$ cat src/rtl/temp_sampler_pkg.sv
// temp_pkg: shared types and constants for the temp_sampler block.
//   state_t          : FILL / RUN / FAULT controller states
//   TEMP_MAX/MIN     : Q7.0 saturation limits of T_cur
//   is_bad_code()    : open (all-zero) / short (all-ones) sensor code detector
package temp_pkg;

  typedef enum logic [1:0] {
    FILL  = 2'd0,
    RUN   = 2'd1,
    FAULT = 2'd2
  } state_t;

  localparam int TEMP_MAX = 127;
  localparam int TEMP_MIN = -128;

  // Open-sensor and shorted-sensor codes, expressed for any ADC width up to 32.
  localparam logic [31:0] BAD_CODE_OPEN = 32'd0;

  function automatic logic is_bad_code(input logic [31:0] code, input int w);
    logic [31:0] all_ones;
    all_ones = (32'd1 << w) - 32'd1;
    return (code == BAD_CODE_OPEN) || (code == all_ones);
  endfunction

endpackage

$ cat src/rtl/temp_sampler_if.sv
// temp_sampler_if: ADC-side input strobe and estimator-side outputs.
//   adc_valid/adc_data   : raw ADC sample strobe and code
//   zero_code/gain_shift : static conversion settings
//   T_cur/t_valid/init   : Q7.0 temperature, its strobe, estimator re-seed pulse
//   fault                : high while the sensor is considered faulty
//   master : drives the ADC side (testbench / upstream)
//   slave  : the temp_sampler block
interface temp_sampler_if #(
  parameter int W_ADC = 12
);
  logic               adc_valid;
  logic [W_ADC-1:0]   adc_data;
  logic [W_ADC-1:0]   zero_code;
  logic [3:0]         gain_shift;
  logic signed [7:0]  T_cur;
  logic               t_valid;
  logic               init;
  logic               fault;

  modport master (
    output adc_valid, adc_data, zero_code, gain_shift,
    input  T_cur, t_valid, init, fault
  );

  modport slave (
    input  adc_valid, adc_data, zero_code, gain_shift,
    output T_cur, t_valid, init, fault
  );
endinterface

$ cat src/rtl/boxcar_avg.sv
// boxcar_avg: circular buffer of the last 2^N_LOG accepted samples plus the
// running sum over them.
//   clk, rst_n : clock, synchronous active-low reset
//   clear      : empties buffer, sum, pointer and fill counter
//   wr_en/din  : writes one sample (overwrites the oldest entry)
//   sum        : registered sum of the buffer contents
//   fill_cnt   : number of samples written since the last clear (saturates)
module boxcar_avg #(
  parameter int W_ADC = 12,
  parameter int N_LOG = 2
) (
  input  logic                   clk,
  input  logic                   rst_n,
  input  logic                   clear,
  input  logic                   wr_en,
  input  logic [W_ADC-1:0]       din,
  output logic [W_ADC+N_LOG-1:0] sum,
  output logic [N_LOG:0]         fill_cnt
);
  localparam int WIN   = 1 << N_LOG;
  localparam int SUM_W = W_ADC + N_LOG;
  localparam int PTR_W = (N_LOG > 0) ? N_LOG : 1;

  logic [W_ADC-1:0] buf_q [WIN];
  logic [PTR_W-1:0] ptr;

  // Empty slots hold zero, so the same sum + new - oldest update works while
  // filling and while running.
  always_ff @(posedge clk) begin
    if (!rst_n || clear) begin
      sum      <= '0;
      ptr      <= '0;
      fill_cnt <= '0;
      for (int i = 0; i < WIN; i++) buf_q[i] <= '0;
    end else if (wr_en) begin
      sum        <= sum + SUM_W'(din) - SUM_W'(buf_q[ptr]);
      buf_q[ptr] <= din;
      ptr        <= (ptr == PTR_W'(WIN - 1)) ? '0 : ptr + 1'b1;
      if (fill_cnt != (N_LOG + 1)'(WIN)) fill_cnt <= fill_cnt + 1'b1;
    end
  end

endmodule

$ cat src/rtl/temp_sampler.sv
// temp_sampler: ADC front end for the temperature-derivative estimator.
// Rejects open/short codes, boxcar-averages 2^N_LOG samples, converts the mean
// to saturated signed Q7.0 and issues t_valid / init / fault.
//   clk, rst_n : clock, synchronous active-low reset
//   bus        : temp_sampler_if.slave (ADC strobe in, T_cur/t_valid/init/fault out)
// Latency: adc_valid in cycle n -> t_valid in cycle n+2.
// Optional: define TEMP_SAMPLER_TIMEOUT_EN to fault after TIMEOUT idle cycles
// (fault is visible TIMEOUT cycles after the last strobe; TIMEOUT >= 2).
module temp_sampler
  import temp_pkg::*;
#(
  parameter int W_ADC   = 12,
  parameter int N_LOG   = 2,
  parameter int TIMEOUT = 1000
) (
  input  logic          clk,
  input  logic          rst_n,
  temp_sampler_if.slave bus
);
  localparam int WIN   = 1 << N_LOG;
  localparam int SUM_W = W_ADC + N_LOG;
  localparam logic signed [W_ADC:0] SAT_HI = TEMP_MAX;
  localparam logic signed [W_ADC:0] SAT_LO = TEMP_MIN;

  function automatic logic signed [7:0] sat_q7(input logic signed [W_ADC:0] v);
    if (v > SAT_HI)      return 8'sd127;
    else if (v < SAT_LO) return -8'sd128;
    else                 return v[7:0];
  endfunction

  state_t            state, state_nxt;
  logic              accept, bad, last_fill;
  logic              buf_clr, buf_wr, sched, sched_init;
  logic              timeout_hit;
  logic [SUM_W-1:0]  sum_p1;
  logic [N_LOG:0]    fill_cnt;
  logic              vld_p1, init_p1;
  logic [W_ADC-1:0]  mean_p1;
  logic signed [W_ADC:0] diff_p1, shf_p1;

  assign bad       = bus.adc_valid && is_bad_code(32'(bus.adc_data), W_ADC);
  assign accept    = bus.adc_valid && !bad;
  assign last_fill = (fill_cnt == (N_LOG + 1)'(WIN - 1));

`ifdef TEMP_SAMPLER_TIMEOUT_EN
  localparam int IDLE_W = $clog2(TIMEOUT + 1);
  logic [IDLE_W-1:0] idle_cnt;

  // Counter reads k-1 in the k-th cycle after the last strobe, so the
  // transition fires one cycle ahead and fault shows TIMEOUT cycles after it.
  always_ff @(posedge clk) begin
    if (!rst_n || bus.adc_valid || state == FAULT) idle_cnt <= '0;
    else                                           idle_cnt <= idle_cnt + 1'b1;
  end
  assign timeout_hit = !bus.adc_valid && (state != FAULT) &&
                       (idle_cnt == IDLE_W'(TIMEOUT - 2));
`else
  logic unused_timeout;
  assign unused_timeout = ^TIMEOUT;
  assign timeout_hit    = 1'b0;
`endif

  always_ff @(posedge clk) begin
    if (!rst_n) state <= FILL;
    else        state <= state_nxt;
  end

  always_comb begin
    state_nxt  = state;
    buf_clr    = 1'b0;
    buf_wr     = 1'b0;
    sched      = 1'b0;
    sched_init = 1'b0;
    case (state)
      FILL, RUN: begin
        if (bad || timeout_hit) begin
          state_nxt = FAULT;
          buf_clr   = 1'b1;
        end else if (accept) begin
          buf_wr = 1'b1;
          if (state == RUN) begin
            sched = 1'b1;
          end else if (last_fill) begin
            state_nxt  = RUN;
            sched      = 1'b1;
            sched_init = 1'b1;
          end
        end
      end
      FAULT: begin
        // Buffer is already empty here, so this sample becomes fill sample 1.
        if (accept) begin
          buf_wr = 1'b1;
          if (last_fill) begin
            state_nxt  = RUN;
            sched      = 1'b1;
            sched_init = 1'b1;
          end else begin
            state_nxt = FILL;
          end
        end
      end
      default: state_nxt = FILL;
    endcase
  end

  // Stage 1: running sum and buffer, output scheduling
  boxcar_avg #(
    .W_ADC (W_ADC),
    .N_LOG (N_LOG)
  ) u_boxcar (
    .clk      (clk),
    .rst_n    (rst_n),
    .clear    (buf_clr),
    .wr_en    (buf_wr),
    .din      (bus.adc_data),
    .sum      (sum_p1),
    .fill_cnt (fill_cnt)
  );

  always_ff @(posedge clk) begin
    if (!rst_n) begin
      vld_p1  <= 1'b0;
      init_p1 <= 1'b0;
    end else begin
      vld_p1  <= sched;
      init_p1 <= sched_init;
    end
  end

  assign mean_p1 = sum_p1[SUM_W-1:N_LOG];
  assign diff_p1 = $signed({1'b0, mean_p1}) - $signed({1'b0, bus.zero_code});
  assign shf_p1  = diff_p1 >>> bus.gain_shift;

  // Stage 2: converted temperature and strobes
  always_ff @(posedge clk) begin
    if (!rst_n) begin
      bus.T_cur   <= '0;
      bus.t_valid <= 1'b0;
      bus.init    <= 1'b0;
    end else begin
      bus.t_valid <= vld_p1;
      bus.init    <= init_p1;
      if (vld_p1) bus.T_cur <= sat_q7(shf_p1);
    end
  end

  assign bus.fault = (state == FAULT);

endmodule

$ cat src/flat_wrapper.sv
// flat-port wrapper written by rule: the top's interface ports become plain ports
module temp_sampler_flat import temp_pkg::*;
#(
  parameter int W_ADC   = 12,
  parameter int N_LOG   = 2,
  parameter int TIMEOUT = 1000
)
  (clk, rst_n, bus_adc_valid, bus_adc_data, bus_zero_code, bus_gain_shift, bus_T_cur, bus_t_valid, bus_init, bus_fault);
  temp_sampler_if #(.W_ADC(W_ADC)) bus_i ();
  input  logic clk;
  input  logic rst_n;
  input wire logic [$bits(bus_i.adc_valid)-1:0] bus_adc_valid;
  input wire logic [$bits(bus_i.adc_data)-1:0] bus_adc_data;
  input wire logic [$bits(bus_i.zero_code)-1:0] bus_zero_code;
  input wire logic [$bits(bus_i.gain_shift)-1:0] bus_gain_shift;
  output wire logic [$bits(bus_i.T_cur)-1:0] bus_T_cur;
  output wire logic [$bits(bus_i.t_valid)-1:0] bus_t_valid;
  output wire logic [$bits(bus_i.init)-1:0] bus_init;
  output wire logic [$bits(bus_i.fault)-1:0] bus_fault;
  assign bus_i.adc_valid = bus_adc_valid;
  assign bus_i.adc_data = bus_adc_data;
  assign bus_i.zero_code = bus_zero_code;
  assign bus_i.gain_shift = bus_gain_shift;
  assign bus_T_cur = bus_i.T_cur;
  assign bus_t_valid = bus_i.t_valid;
  assign bus_init = bus_i.init;
  assign bus_fault = bus_i.fault;
  temp_sampler #(.W_ADC(W_ADC), .N_LOG(N_LOG), .TIMEOUT(TIMEOUT)) u_core (.clk(clk), .rst_n(rst_n), .bus(bus_i));
endmodule
$ cat config.mk
export PLATFORM = asap7
export DESIGN_NAME = temp_sampler_flat
export DESIGN_NICKNAME = d
export VERILOG_FILES = /design/src/rtl/temp_sampler_pkg.sv /design/src/rtl/temp_sampler_if.sv /design/src/rtl/boxcar_avg.sv /design/src/rtl/temp_sampler.sv /design/src/flat_wrapper.sv
export SDC_FILE = /design/constraint.sdc
export NUM_CORES = 1
export LEC_CHECK = 0
export BUFFER_PORTS_ARGS = -buffer_cell BUFx2_ASAP7_75t_R
export CAP_MARGIN = 20
export CORE_MARGIN = 2
export CORE_UTILIZATION = 40
export CORNER = TC
export CTS_CLUSTER_SIZE = 14
export DETAILED_ROUTE_END_ITERATION = 12
export HOLD_SLACK_MARGIN = 10.0
export SLEW_MARGIN = 20
export SYNTH_ARGS = -nofsm -noshare
export SYNTH_HDL_FRONTEND = slang
export SYNTH_SLANG_ARGS = --single-unit
$ cat constraint.sdc
# times in ps, capacitances in fF
create_clock -name clk -period 676 [get_ports clk]
set_input_delay 135.2 -clock clk [delete_from_list [all_inputs] [get_ports clk]]
set_output_delay 135.2 -clock clk [all_outputs]
set_load 5 [all_outputs]
== Word-level counts from Yosys, hierarchy flattened ==
Memories as Yosys holds them, arrays and structs flattened. A register that Yosys moved wholly into a read port is not among the register bits.
Cells that the tools add are included.

* Register bits: 33
* Bits in writable memories: 48
* Input bits: 31
* Output and inout bits: 11
* Memories: 1

{| class="wikitable"
|+ Memory list
! name !! depth !! bits a word !! rd ports !! clocked after Yosys merged registers in !! wr ports !! line !! source
|-
| u_core.u_boxcar.buf_q || 4 || 12 || 1 || 1 || 4 || boxcar_avg.sv:24 || <nowiki>logic [W_ADC-1:0] buf_q [WIN];</nowiki>
|}

* Add/subtract/negate cells: 5
* Order comparisons: 2
* Eq/ne operators: 10
* Shifts and indexed selects: 1
* Mux-type cells: 35
* Reduce and logical (&&, ||, !) cells: 12

{| class="wikitable"
|+ Operators by type and width
! kind !! count
|-
| two-way mux 1 bit || 19
|-
| two-way mux 2 bit || 9
|-
| two-way mux 8 bit || 2
|-
| adder 14 x 12 -> 14 bit || 1
|-
| subtractor 14 x 12 -> 14 bit || 1
|-
| > comparator 13 x 8 -> 1 bit, second input constant || 1
|-
| < comparator 13 x 8 -> 1 bit, second input constant || 1
|-
| >>> shifter 13 x 4 -> 13 bit || 1
|-
| subtractor 12 x 12 -> 13 bit || 1
|-
| == test 12 bit, second input constant || 1
|-
| logical NOT 12 bit || 1
|-
| two-way mux 12 bit || 1
|-
| OR reduction 12 bit || 1
|-
| inequality test 3 x 1 -> 1 bit, second input constant || 2
|-
| case mux 1 bit (2 select lines) || 3
|-
| == test 2 bit, second input constant || 2
|-
| case mux 2 bit (2 select lines) || 1
|-
| AND reduction 4 bit || 1
|-
| adder 3 x 1 -> 3 bit, second input constant || 1
|-
| == test 3 x 2 -> 1 bit, second input constant || 1
|-
| inequality test 3 x 2 -> 1 bit, second input constant || 1
|-
| inequality test 3 bit, second input constant || 1
|-
| adder 2 x 1 -> 2 bit, second input constant || 1
|-
| == test 2 x 1 -> 1 bit, second input constant || 1
|-
| 7 further kinds || 10
|}

== Logic depth before layout (Yosys ltp) ==
Gate-level depths: netlist of run 1.

* Word-level depth: 13
* Depth in mapped cells: 20

== Hierarchy ==
From an unflattened synthesis of run 1, not the netlist that was laid out.

* Cells, all modules: 783
* Area, all modules: 90.615 um^2

{| class="wikitable"
|+ Modules (own cells, without submodules)
! module !! instances !! cells an instance !! area an instance (um^2)
|-
| boxcar_avg || 1 || 485 || 57.883
|-
| temp_sampler || 1 || 298 || 32.732
|}

== Least setup slack after synthesis of run 1 ==
OpenSTA, ideal clock, no wires.

* Kind: reg-to-reg
* From: reg with a tool-made name
* To: reg u_core.u_boxcar.sum[12]
* Library setup time: 20.1 ps
* Arrival: 676.6 ps
* Required time: 655.9 ps
* Setup slack: -20.7 ps
* Cell stages (with the launch flop): 21
* Path buffers: 2
* Period minus slack after synthesis: 696.7 ps
* Cell sequence: DFFHQNx1 -> BUFx3 -> BUFx2 -> NOR2x1 -> AO21x1 -> AO21x1 -> FAx1 -> INVx1 -> FAx1 -> MAJx2 -> AO221x1 -> AO21x1 -> MAJx2 -> MAJx2 -> MAJx2 -> MAJx2 -> MAJx2 -> MAJx2 -> XOR2x2 -> OR3x1 -> AND3x2

{| class="wikitable"
|+ RTL lines
! element !! line !! source
|-
| end signal: assignment || boxcar_avg.sv:36 || <nowiki>sum <= sum + SUM_W'(din) - SUM_W'(buf_q[ptr]);</nowiki>
|-
| end: declaration || boxcar_avg.sv:17 || <nowiki>output logic [W_ADC+N_LOG-1:0] sum,</nowiki>
|}

==> results of run 1 <==
==> worst min-delay path by stage <==
stage / start / endpoint / slack, ps / depth (start not counted)
6_report: u_core.init_p1$_SDFF_PN0_ / u_core.bus.init$_SDFF_PN0_ / 60 / 2
3_3_place_gp: u_core.init_p1$_SDFF_PN0_ / u_core.bus.init$_SDFF_PN0_ / 61 / 2
3_5_place_dp: u_core.init_p1$_SDFF_PN0_ / u_core.bus.init$_SDFF_PN0_ / 62 / 2
5_1_grt: u_core.init_p1$_SDFF_PN0_ / u_core.bus.init$_SDFF_PN0_ / 61 / 2
4_1_cts: u_core.init_p1$_SDFF_PN0_ / u_core.bus.init$_SDFF_PN0_ / 61 / 2
2_1_floorplan: u_core.init_p1$_SDFF_PN0_ / u_core.bus.init$_SDFF_PN0_ / 60 / 2
==> per-layer routing <==
metal | GRT usage (%) | share of wire [%]
M2 | 13.2 | 41
M3 | 12.0 | 49
M4 | 1.74 | 7.1
M5 | 1.55 | 2.5
M6 | 0 | 0
M7 | 0 | 0
==> synth_stat cells, drive strengths merged <==
master / number / area, um2
INV: 92 / 4.02
XOR2: 10 / 1.60
XNOR2: 36 / 5.79
NOR3: 1 / 0.160
FA: 13 / 2.65
AND4: 5 / 0.510
AND3: 42 / 3.69
AO32: 1 / 0.117
AO221: 2 / 0.292
NOR2: 23 / 2.01
AO31: 1 / 0.233
AND5: 2 / 0.233
AO22: 27 / 3.56
OA21: 38 / 3.88
AOI21: 7 / 0.816
OR2: 20 / 1.75
NAND2: 41 / 3.59
AOI211: 3 / 0.525
DFFHQN: 83 / 24.2
OA211: 39 / 4.55
OA22: 2 / 0.292
OA221: 1 / 0.233
AO211: 2 / 0.467
AND2: 30 / 2.68
OR5: 1 / 0.117
AO21: 78 / 6.88
OA31: 1 / 0.219
MAJ: 25 / 3.28
OR3: 13 / 1.14
AOI221: 2 / 0.408
OR4: 6 / 0.612
OAI21: 12 / 1.40
BUF: 37 / 2.74
==> worst min-delay path, cell delays in order (launching register included) <==
cell and delay [ps]:
DFFHQNx1 52, INVx1 8, AND2x2 19
==> cell type report <==
type	count	area share [%]
clock inverters	4	0.400
well taps	106	3.40
multi-input cells	484	59.0
repair buffers	53	4.50
clock buffers	12	1.70
flip-flops and latches	83	26.6
inverters	92	4.42
==> registers in the layout (all words and copies together), names as in the netlist, named ones only <==
register	flops
u_core.bus.T_cur	8
u_core.bus.init	1
u_core.bus.t_valid	1
u_core.init_p1	1
u_core.state	2
u_core.u_boxcar.buf_q	48
u_core.u_boxcar.fill_cnt	3
u_core.u_boxcar.ptr	2
u_core.u_boxcar.sum	14
u_core.vld_p1	1
==> cell families (layout without fill, tap and decap cells) <==
logic type                 after synthesis  count (layout)  share of synthesized area, %
AOI/OAI and AO/OA                      216             216                          28.2
and+or+nand+nor                        184             184                          19.5
buffers and inverters                  129             161                          7.99
DFF                                     83              83                          28.6
xor gates and xnor gates                46              46                          8.73
adders and majority gates               38              38                          7.01
==> power groups by stage <==
stage          Sequential [W]  Combinational, W  Clock, W
2_1_floorplan        0.000186          0.000322         0
3_3_place_gp         0.000190          0.000344         0
3_5_place_dp         0.000190          0.000348         0
4_1_cts              0.000184          0.000348  0.000102
5_1_grt              0.000185          0.000365  0.000107
6_report             0.000183          0.000348  0.000101
==> per-stage QoR <==
stage / std cells / hold WS (ps) / total power [W] / cell area, um2 / setup WS (ps)
6_report: 834 / 59.6 / 0.000632 / 91.0 / 19.8
3_5_place_dp: 816 / 61.5 / 0.000538 / 88.9 / 3.52
5_1_grt: 834 / 61.5 / 0.000656 / 91.0 / 4.73
2_1_floorplan: 696 / 60.3 / 0.000508 / 85.1 / 0.305
3_3_place_gp: 816 / 60.9 / 0.000534 / 88.9 / 7.30
4_1_cts: 832 / 60.8 / 0.000634 / 90.8 / 16.5
==> results.md, run 1 <==
* Synthesized area at between 80 and 90 um2
* Fillers at between 1000 and 1500
* Tmin final at 656 ps
* Starting Density at 40.9%
* FP Rows at 53
* Worst endpoint data arrival time at ~700 ps
* ANT cells at 0
* WL/cell at 1.98 um
* Clock buffer count from CTS at 9
* Synth-to-layout area growth at 7.53%
* Synth Instances at 696
* Syn Nets at 740
* WP depth at 17
* Die ar. at between 300 and 400 um2
* Measured slew at the worst slew-check pin at between 100 and 150 ps
* Period utilization at 97.1%
* WP buf/inv at 1
* Share of layout cells above drive strength 1 at around 38%
* DPL Wire Length at 1300 um
* Max-cap viol count at 0
* Normalized max-slew margin at 55.2%
* Synth Area per Inst at approximately 0.12 um2
* Yosys reg bits at between 80 and 90
* Sequential share of the synthesized area at between 20% and 30%
* Critical Path, Cell by Cell: BUFx6f -> NAND2x1 -> OA211x2 -> AO21x1 -> FAx1 -> AND2x2 -> AO221x1 -> AO21x1 -> MAJx2 -> MAJx2 -> MAJx2 -> MAJx2 -> MAJx2 -> MAJx2 -> XOR2x2 -> OR3x1 -> AND3x2
* M3 WL at 813 um
* Final Skew at 5.30 ps
* Final Hold Fails at 0
* CTS Buffer Depth at 2
* Wire length on M4 at 117 um
* Hold WC Path Type: reg2reg
* CTS tree: done
* Synth unique cells at 39
* Worst r2r path cells at 17
* Clk pwr share at 15.9%
* Critical Path Max Stage Delay at 87 ps
* Post-route DRC violation count at 0
* Pins Over Slew Limit at 0
* Worst Setup EP: u_core.u_boxcar.sum[12]$_SDFFE_PP0P_
* RSZ-0062 raised after global routing: false
* Setup TNS at 0 ps
* Most frequent cells in the layout: 92 x INVx1, 82 x DFFHQNx1, 74 x AO21x1, 42 x BUFx2
* Reg clk slew, reported paths at 29 ps
* CP startpoint kind: register
* Largest net degree at the start of global routing at 27
* Number of setup buffers added after CTS at 0
* Vias in the first global route at 5576
* Worst Path Max Fanout at 24
* CP required at 730 ps
* Crit path capture type: register
* Fmax achieved at 1520 MHz
* Clock Latency Late Sink at between 60 and 70 ps
* CP most frequent cell: MAJx2
* Switch Pwr at 0.000225 W
* Chip height at 18.5 um
* Pwr dens at 6950 nW/um2
* GRT Overall Usage at 5.88%
* Switching Fraction at roughly 36%
* Crit Path Class: reg2reg
* Commonest non-fill, non-tap cell in the layout: INVx1
* Die W at ~19 um
* Int Pwr at 0.000407 W
* Final wirelength at between 1500 and 2000 um
* First DRT Iteration DRCs at 123
* Reg area at 24.2 um2
* Vias at approximately 5900
* Reg2reg setup slack at around 20 ps
* CP top delay family: adder cells
* Leakage at between 70 and 80 nW
* First-pass GRT wire length at 2680 um
* Multi-input logic area at 53.7 um2
* Status: complete, no violations
* Core Util, Final at 44.0%
* Total clock sinks at 83
* Final ANT Viol Nets at 0
* Drt via density at 7.08
* H-tree Lvls at 3
* Number of iterations in the first detailed-routing pass at 4
* Layout net count at between 700 and 800
* Max IR drop VDD at 1470 uV
* Critical R2R Capture: u_core.u_boxcar.sum[12]$_SDFFE_PP0P_
* Final setup fails at 0
* Logic pwr share at a little under three fifths
* GRT overflow at 0
* # port buffers at 41
* M2 wire length at roughly 680 um
* # IOs at 42
* Core area at 207 um2
* Slowest CP cell: FAx1
* Hold-fix buffers, CTS at 0
* Yosys Warn Count at 1
* CTS root buf: BUFx4
* Post-CTS Resized at 0
* GP Congestion at between 0.5 and 0.6
* Seq pwr share at 29.0%
No activity file was read; power rests on OpenSTA's default activity.
==> run 2, diff against run 1 <==
- CTS_BUF_LIST: default -> BUFx16f_ASAP7_75t_R
- PLACE_DENSITY: default -> 0.69
==> run 2 against run 1 <==
Fmax is 0.91% higher. First-iteration DRC count increased by 23%. Worst setup slack better by 5.9 ps. Combinational power about the same. Sequential power barely moved. Register-to-register slack gained 6 ps. Design area rose by 2.3%. Total power up 11%. Critical path depth unchanged. Via count decreased by 1.3%. Critical path type unchanged.
==> results.md, run 2 (synthesis gave the netlist of run 1 again) <==
* Status: complete, no violations
* Setup TNS at 0 ps
* Place WS at 1.01 ps
* Max-cap viol count at 0
* CTS Buffer Depth at 2
* Largest net degree at the start of global routing at slightly above 50
* Vias at between 5000 and 6000
* Chip height at 18.5 um
* Hold_ws at approximately 57 ps
* Final Hold Fails at 0
* FP Rows at 53
* Critical Path, Cell by Cell: BUFx3 -> NAND2x1 -> OA211x2 -> AO21x1 -> FAx1 -> AND2x2 -> AO221x1 -> AO21x1 -> MAJx2 -> MAJx2 -> MAJx2 -> MAJx2 -> MAJx2 -> MAJx2 -> XOR2x2 -> OR3x1 -> AND3x2
* Pins Over Slew Limit at 0
* DPL Wire Length at 1190 um
* Commonest non-fill, non-tap cell in the layout: INVx1
* Reg clk slew, reported paths at 12 ps
* Fmax achieved at 1540 MHz
* GP Congestion at 0.549
* Min-delay src: u_core.init_p1$_SDFF_PN0_
* Max reg flops at 48
* Most frequent cells in the layout: 93 x INVx1, 82 x DFFHQNx1, 74 x AO21x1
* Final setup fails at 0
* Worst endpoint data arrival time at between 600 and 700 ps
* Layout net count at 766
* Tmin final at 650 ps
* First-pass GRT wire length at around 2500 um
* Slowest CP cell: FAx1
* ANT cells at 0
* Normalized max-slew margin at between 50% and 60%
* Leakage at 78.8 nW
* # IOs at 42
* Final wirelength at 1540 um
* CP required at between 700 and 800 ps
* CP most frequent cell: MAJx2
* Crit Path Class: reg2reg
* Post-placement cell count at 817
* Total clock sinks at 83
* Number of setup buffers added after CTS at 0
* Vias in the first global route at 5308
* Pwr dens at about 7500 nW/um2
* Cell Count, Final, Fillers Out at approximately 830
* Final ANT Viol Nets at 0
* Die W at 18.5 um
* Post-route DRC violation count at 0
* Most flop-heavy register: u_core.u_boxcar.buf_q
* Worst Path Max Fanout at 20
* Final Skew at between 5 and 6 ps
* Hold-fix buffers, CTS at 0
* Critical Path Max Stage Delay at 83 ps
* Final setup margin at 25.8 ps
* CTS tree: done
* Synth-to-layout area growth at 9.96%
* WP buf/inv at 1
* CP top delay family: adder cells
* Max IR drop VDD at roughly 2600 uV
* Post-CTS Resized at 0
* Clock buffer count from CTS at 9
* Share of layout cells above drive strength 1 at 38.2%
* CTS root buf: BUFx16f
* Core area at 207 um2
* # port buffers at 41
* Measured slew at the worst slew-check pin at around 150 ps
* Period utilization at 96.2%
* Starting Density at 40.9%
* Drt via density at 7.00
* Die ar. at 344 um2
* RSZ-0062 raised after global routing: false
* Regs by FF count: u_core.u_boxcar.buf_q: 48 flops, u_core.u_boxcar.sum: 14 flops, u_core.bus.T_cur: 8 flops
* WL/cell at 1.85 um
* Clock Latency Late Sink at 50 ps
* H-tree Lvls at 3
* Fillers at 1032
* Tot Pwr at around 0.00070 W
* First DRT Iteration DRCs at 151
* CP startpoint kind: register
* Crit path capture type: register
* GRT Overall Usage at 5.47%
* Hold WC Path Type: reg2reg
* GRT overflow at 0
* Number of iterations in the first detailed-routing pass at 4
run 2: cell type report:
type | count | area (um2) | share of cell area (%)
Clock buffer | 9 | 2.89 | 3.10
Clock inverter | 7 | 1.17 | 1.25
Inverter | 92 | 4.02 | 4.32
Multi-Input combinational cell | 484 | 53.7 | 57.7
Sequential cell | 83 | 24.2 | 26.0
Tap cell | 106 | 3.09 | 3.32
Timing Repair Buffer | 52 | 4.01 | 4.31
run 2: worst min-delay path, stage by stage (launching register included):
cell and delay, ps:
DFFHQNx1 47, INVx1 8, AND2x2 19
run 2: routing by layer:
metal  wire length [um]  share of wire, %  GRT usage, %
M4                  101               6.5          1.42
M5                   46               3.0          1.56
M2                  659                43          13.0
M7                    0                 0             0
M6                    0                 0             0
M3                  736                48          10.6
run 2: through the flow:
step	area, um2	util, %
global route	93.1	44.9
global placement	89.0	43.0
finish	93.1	44.9
detailed placement	89.0	43.0
floorplan	85.1	-
CTS	93.1	44.9
run 2: path summary, 6_finish.rpt:
check                                                       endpoint  slack (ps)  depth (start not counted)
worst max-delay path            u_core.u_boxcar.sum[12]$_SDFFE_PP0P_          26                         17
worst min-delay path                      u_core.bus.init$_SDFF_PN0_          57                          2
worst max register to register  u_core.u_boxcar.sum[12]$_SDFFE_PP0P_          26                         17
worst min register to register            u_core.bus.init$_SDFF_PN0_          57                          2
run 2: report_power, final:
| group | switching, W | leakage, nW | internal (W) |
|---|---|---|---|
| Combinational | 0.000149 | 54.8 | 0.000199 |
| Clock | 0.0000703 | 5.54 | 0.0000982 |
| Sequential | 0.0000193 | 18.5 | 0.000166 |
| Total | 0.000239 | 78.8 | 0.000464 |
==> run 3, diff against run 2 <==
- CAP_MARGIN: 20 -> 10
- PLACE_DENSITY: 0.69 -> 0.67
- clock period: 676 -> 650 ps (I/O delays scaled with it)
==> run 3 against run 2 <==
Die area is the same. Critical endpoint unchanged. Clock-buffer cell count is the same. Largest cell class unchanged. Sequential share of layout area shrank 0.32 points. Clock skew grew 0.75 ps.
==> results.md, run 3 (synthesis gave the netlist of run 1 again) <==
* Worst endpoint data arrival time at 672 ps
* Min-delay src: u_core.init_p1$_SDFF_PN0_
* # IOs at 42
* Die ar. at 344 um2
* Die W at 18.5 um
* Clock buffer count from CTS at 9
* Total clock sinks at 83
* Max IR drop VDD at 2930 uV
* Hold_ws at 58.2 ps
* Post-placement cell count at 821
* Leakage at 80.7 nW
* Wire length on M4 at 119 um
* Fmax achieved at 1570 MHz
* Number of iterations in the first detailed-routing pass at 4
* Most frequent cells in the layout: 93 x INVx1, 82 x DFFHQNx1, 74 x AO21x1
* Critical R2R Capture: u_core.u_boxcar.sum[12]$_SDFFE_PP0P_
* GP Congestion at between 0.5 and 0.6
* Worst Setup EP: u_core.u_boxcar.sum[12]$_SDFFE_PP0P_
* Hold WC Path Type: reg2reg
* Tot Pwr at roughly 0.00074 W
* Clock Latency Late Sink at 51 ps
* WP depth at 16
* M2 wire length at 687 um
* CTS root buf: BUFx16f
* Core area at ~210 um2
* M3 WL at 744 um
* WP buf/inv at 1
* Final wirelength at ~1600 um
* CP startpoint kind: register
* Starting Density at 40.9%
* DPL Wire Length at 1220 um
* Cell Count, Final, Fillers Out at between 800 and 900
* GRT overflow at 0
* Vias in the first global route at 5188
* Critical Path, Cell by Cell: BUFx6f -> NAND2x1 -> OA211x2 -> AO21x1 -> FAx1 -> OA22x2 -> AO21x1 -> MAJx2 -> MAJx2 -> MAJx2 -> MAJx2 -> MAJx2 -> MAJx2 -> XOR2x2 -> OR3x1 -> AND3x2
* Layout net count at 777
* Final Skew at 6.59 ps
* Most flop-heavy register: u_core.u_boxcar.buf_q
* Worst hold path cell count at 2
* Period utilization at 98.1%
* CP most frequent cell: MAJx2
* Final setup fails at 0
* Vias at roughly 5900
* Final Hold Fails at 0
* Tmin final at 638 ps
* Chip height at about 19 um
* First DRT Iteration DRCs at 150
* Max-cap viol count at 0
* Crit Path Class: reg2reg
* Slowest CP cell: FAx1
* Share of layout cells above drive strength 1 at 39.2%
* Synth-to-layout area growth at 11.3%
* Commonest non-fill, non-tap cell in the layout: INVx1
* WL/cell at ~1.9 um
* Drt via density at 7.02
* Pwr dens at between 7000 and 8000 nW/um2
* Measured slew at the worst slew-check pin at between 150 and 200 ps
* Post-route DRC violation count at 0
* CP required at 684 ps
* Max reg flops at 48
* Reg clk slew, reported paths at around 13 ps
* Largest net degree at the start of global routing at 29
* Final ANT Viol Nets at 0
* Status: complete, no violations
* Crit path capture type: register
* CP top delay family: adder cells
* GRT Overall Usage at ~5.5%
* # port buffers at 41
* Setup TNS at 0 ps
* Reg2reg setup slack at 12 ps
* First-pass GRT wire length at 2540 um
* Critical Path Max Stage Delay at 98 ps
* CTS Buffer Depth at 2
* Normalized max-slew margin at 53.0%
* ANT cells at 0
* Worst r2r path cells at 16
* CTS tree: done
* Worst Path Max Fanout at 20
* H-tree Lvls at 3
* Regs by FF count: u_core.u_boxcar.buf_q: 48 flops, u_core.u_boxcar.sum: 14 flops, u_core.bus.T_cur: 8 flops
* Pins Over Slew Limit at 0
* FP Rows at 53
-- run 3: cell types whose count changed in the layout (fill, tap and decap cells not counted) --
cell / before / now
BUFx12f: 0 / 1
BUFx4: 0 / 1
BUFx3: 10 / 19
-- run 3: worst min-delay path, cell delays in order, from the launching register on --
cell,delay (ps)
DFFHQNx1,47
INVx1,8
AND2x2,19
-- run 3: report_power, final --
| part | total (W) | switching [W] | internal, W |
|---|---|---|---|
| logic | 0.000367 | 0.000157 | 0.000210 |
| registers | 0.000193 | 0.0000203 | 0.000173 |
| clock network | 0.000175 | 0.0000729 | 0.000102 |
| total | 0.000735 | 0.000250 | 0.000485 |
-- run 3: worst min-delay path by stage --
stage / end
global placement: u_core.bus.init$_SDFF_PN0_
finish: u_core.bus.init$_SDFF_PN0_
global route: u_core.bus.init$_SDFF_PN0_
CTS: u_core.bus.init$_SDFF_PN0_
floorplan: u_core.bus.init$_SDFF_PN0_
detailed placement: u_core.bus.init$_SDFF_PN0_
-- run 3: stage by stage --
stage | setup WS (ps) | util, % | area [um2]
floorplan | -24.9 | - | 85.1
global placement | 8.88 | 43.2 | 89.4
detailed placement | 7.05 | 43.2 | 89.4
CTS | 6.57 | 45.1 | 93.5
global route | -0.338 | 45.5 | 94.2
finish | 12.3 | 45.5 | 94.2
-- run 3: what timing repair did --
action,in CTS,in global routing
setup buffers,0,6
endpoints found under the setup margin,0,1
gates resized for setup,0,1
hold buffers,0,0
-- run 3: area by class of cell --
type                       instances  area, um2
clock buffer                       9       2.89
clock inverter                     7       1.17
fill                            1036        113
inverter                          92       4.02
multi-input combinational        484       53.7
sequential                        83       24.2
tap                              106       3.09
timing repair buffer              63       5.16
-- run 3: layer usage --
| layer | global-route usage [%] | part of all wire [%] |
|---|---|---|
| M6 | 0 | 0 |
| M3 | 10.5 | 47 |
| M4 | 1.62 | 7.5 |
| M2 | 13.3 | 43 |
| M7 | 0 | 0 |
| M5 | 1.44 | 2.5 |
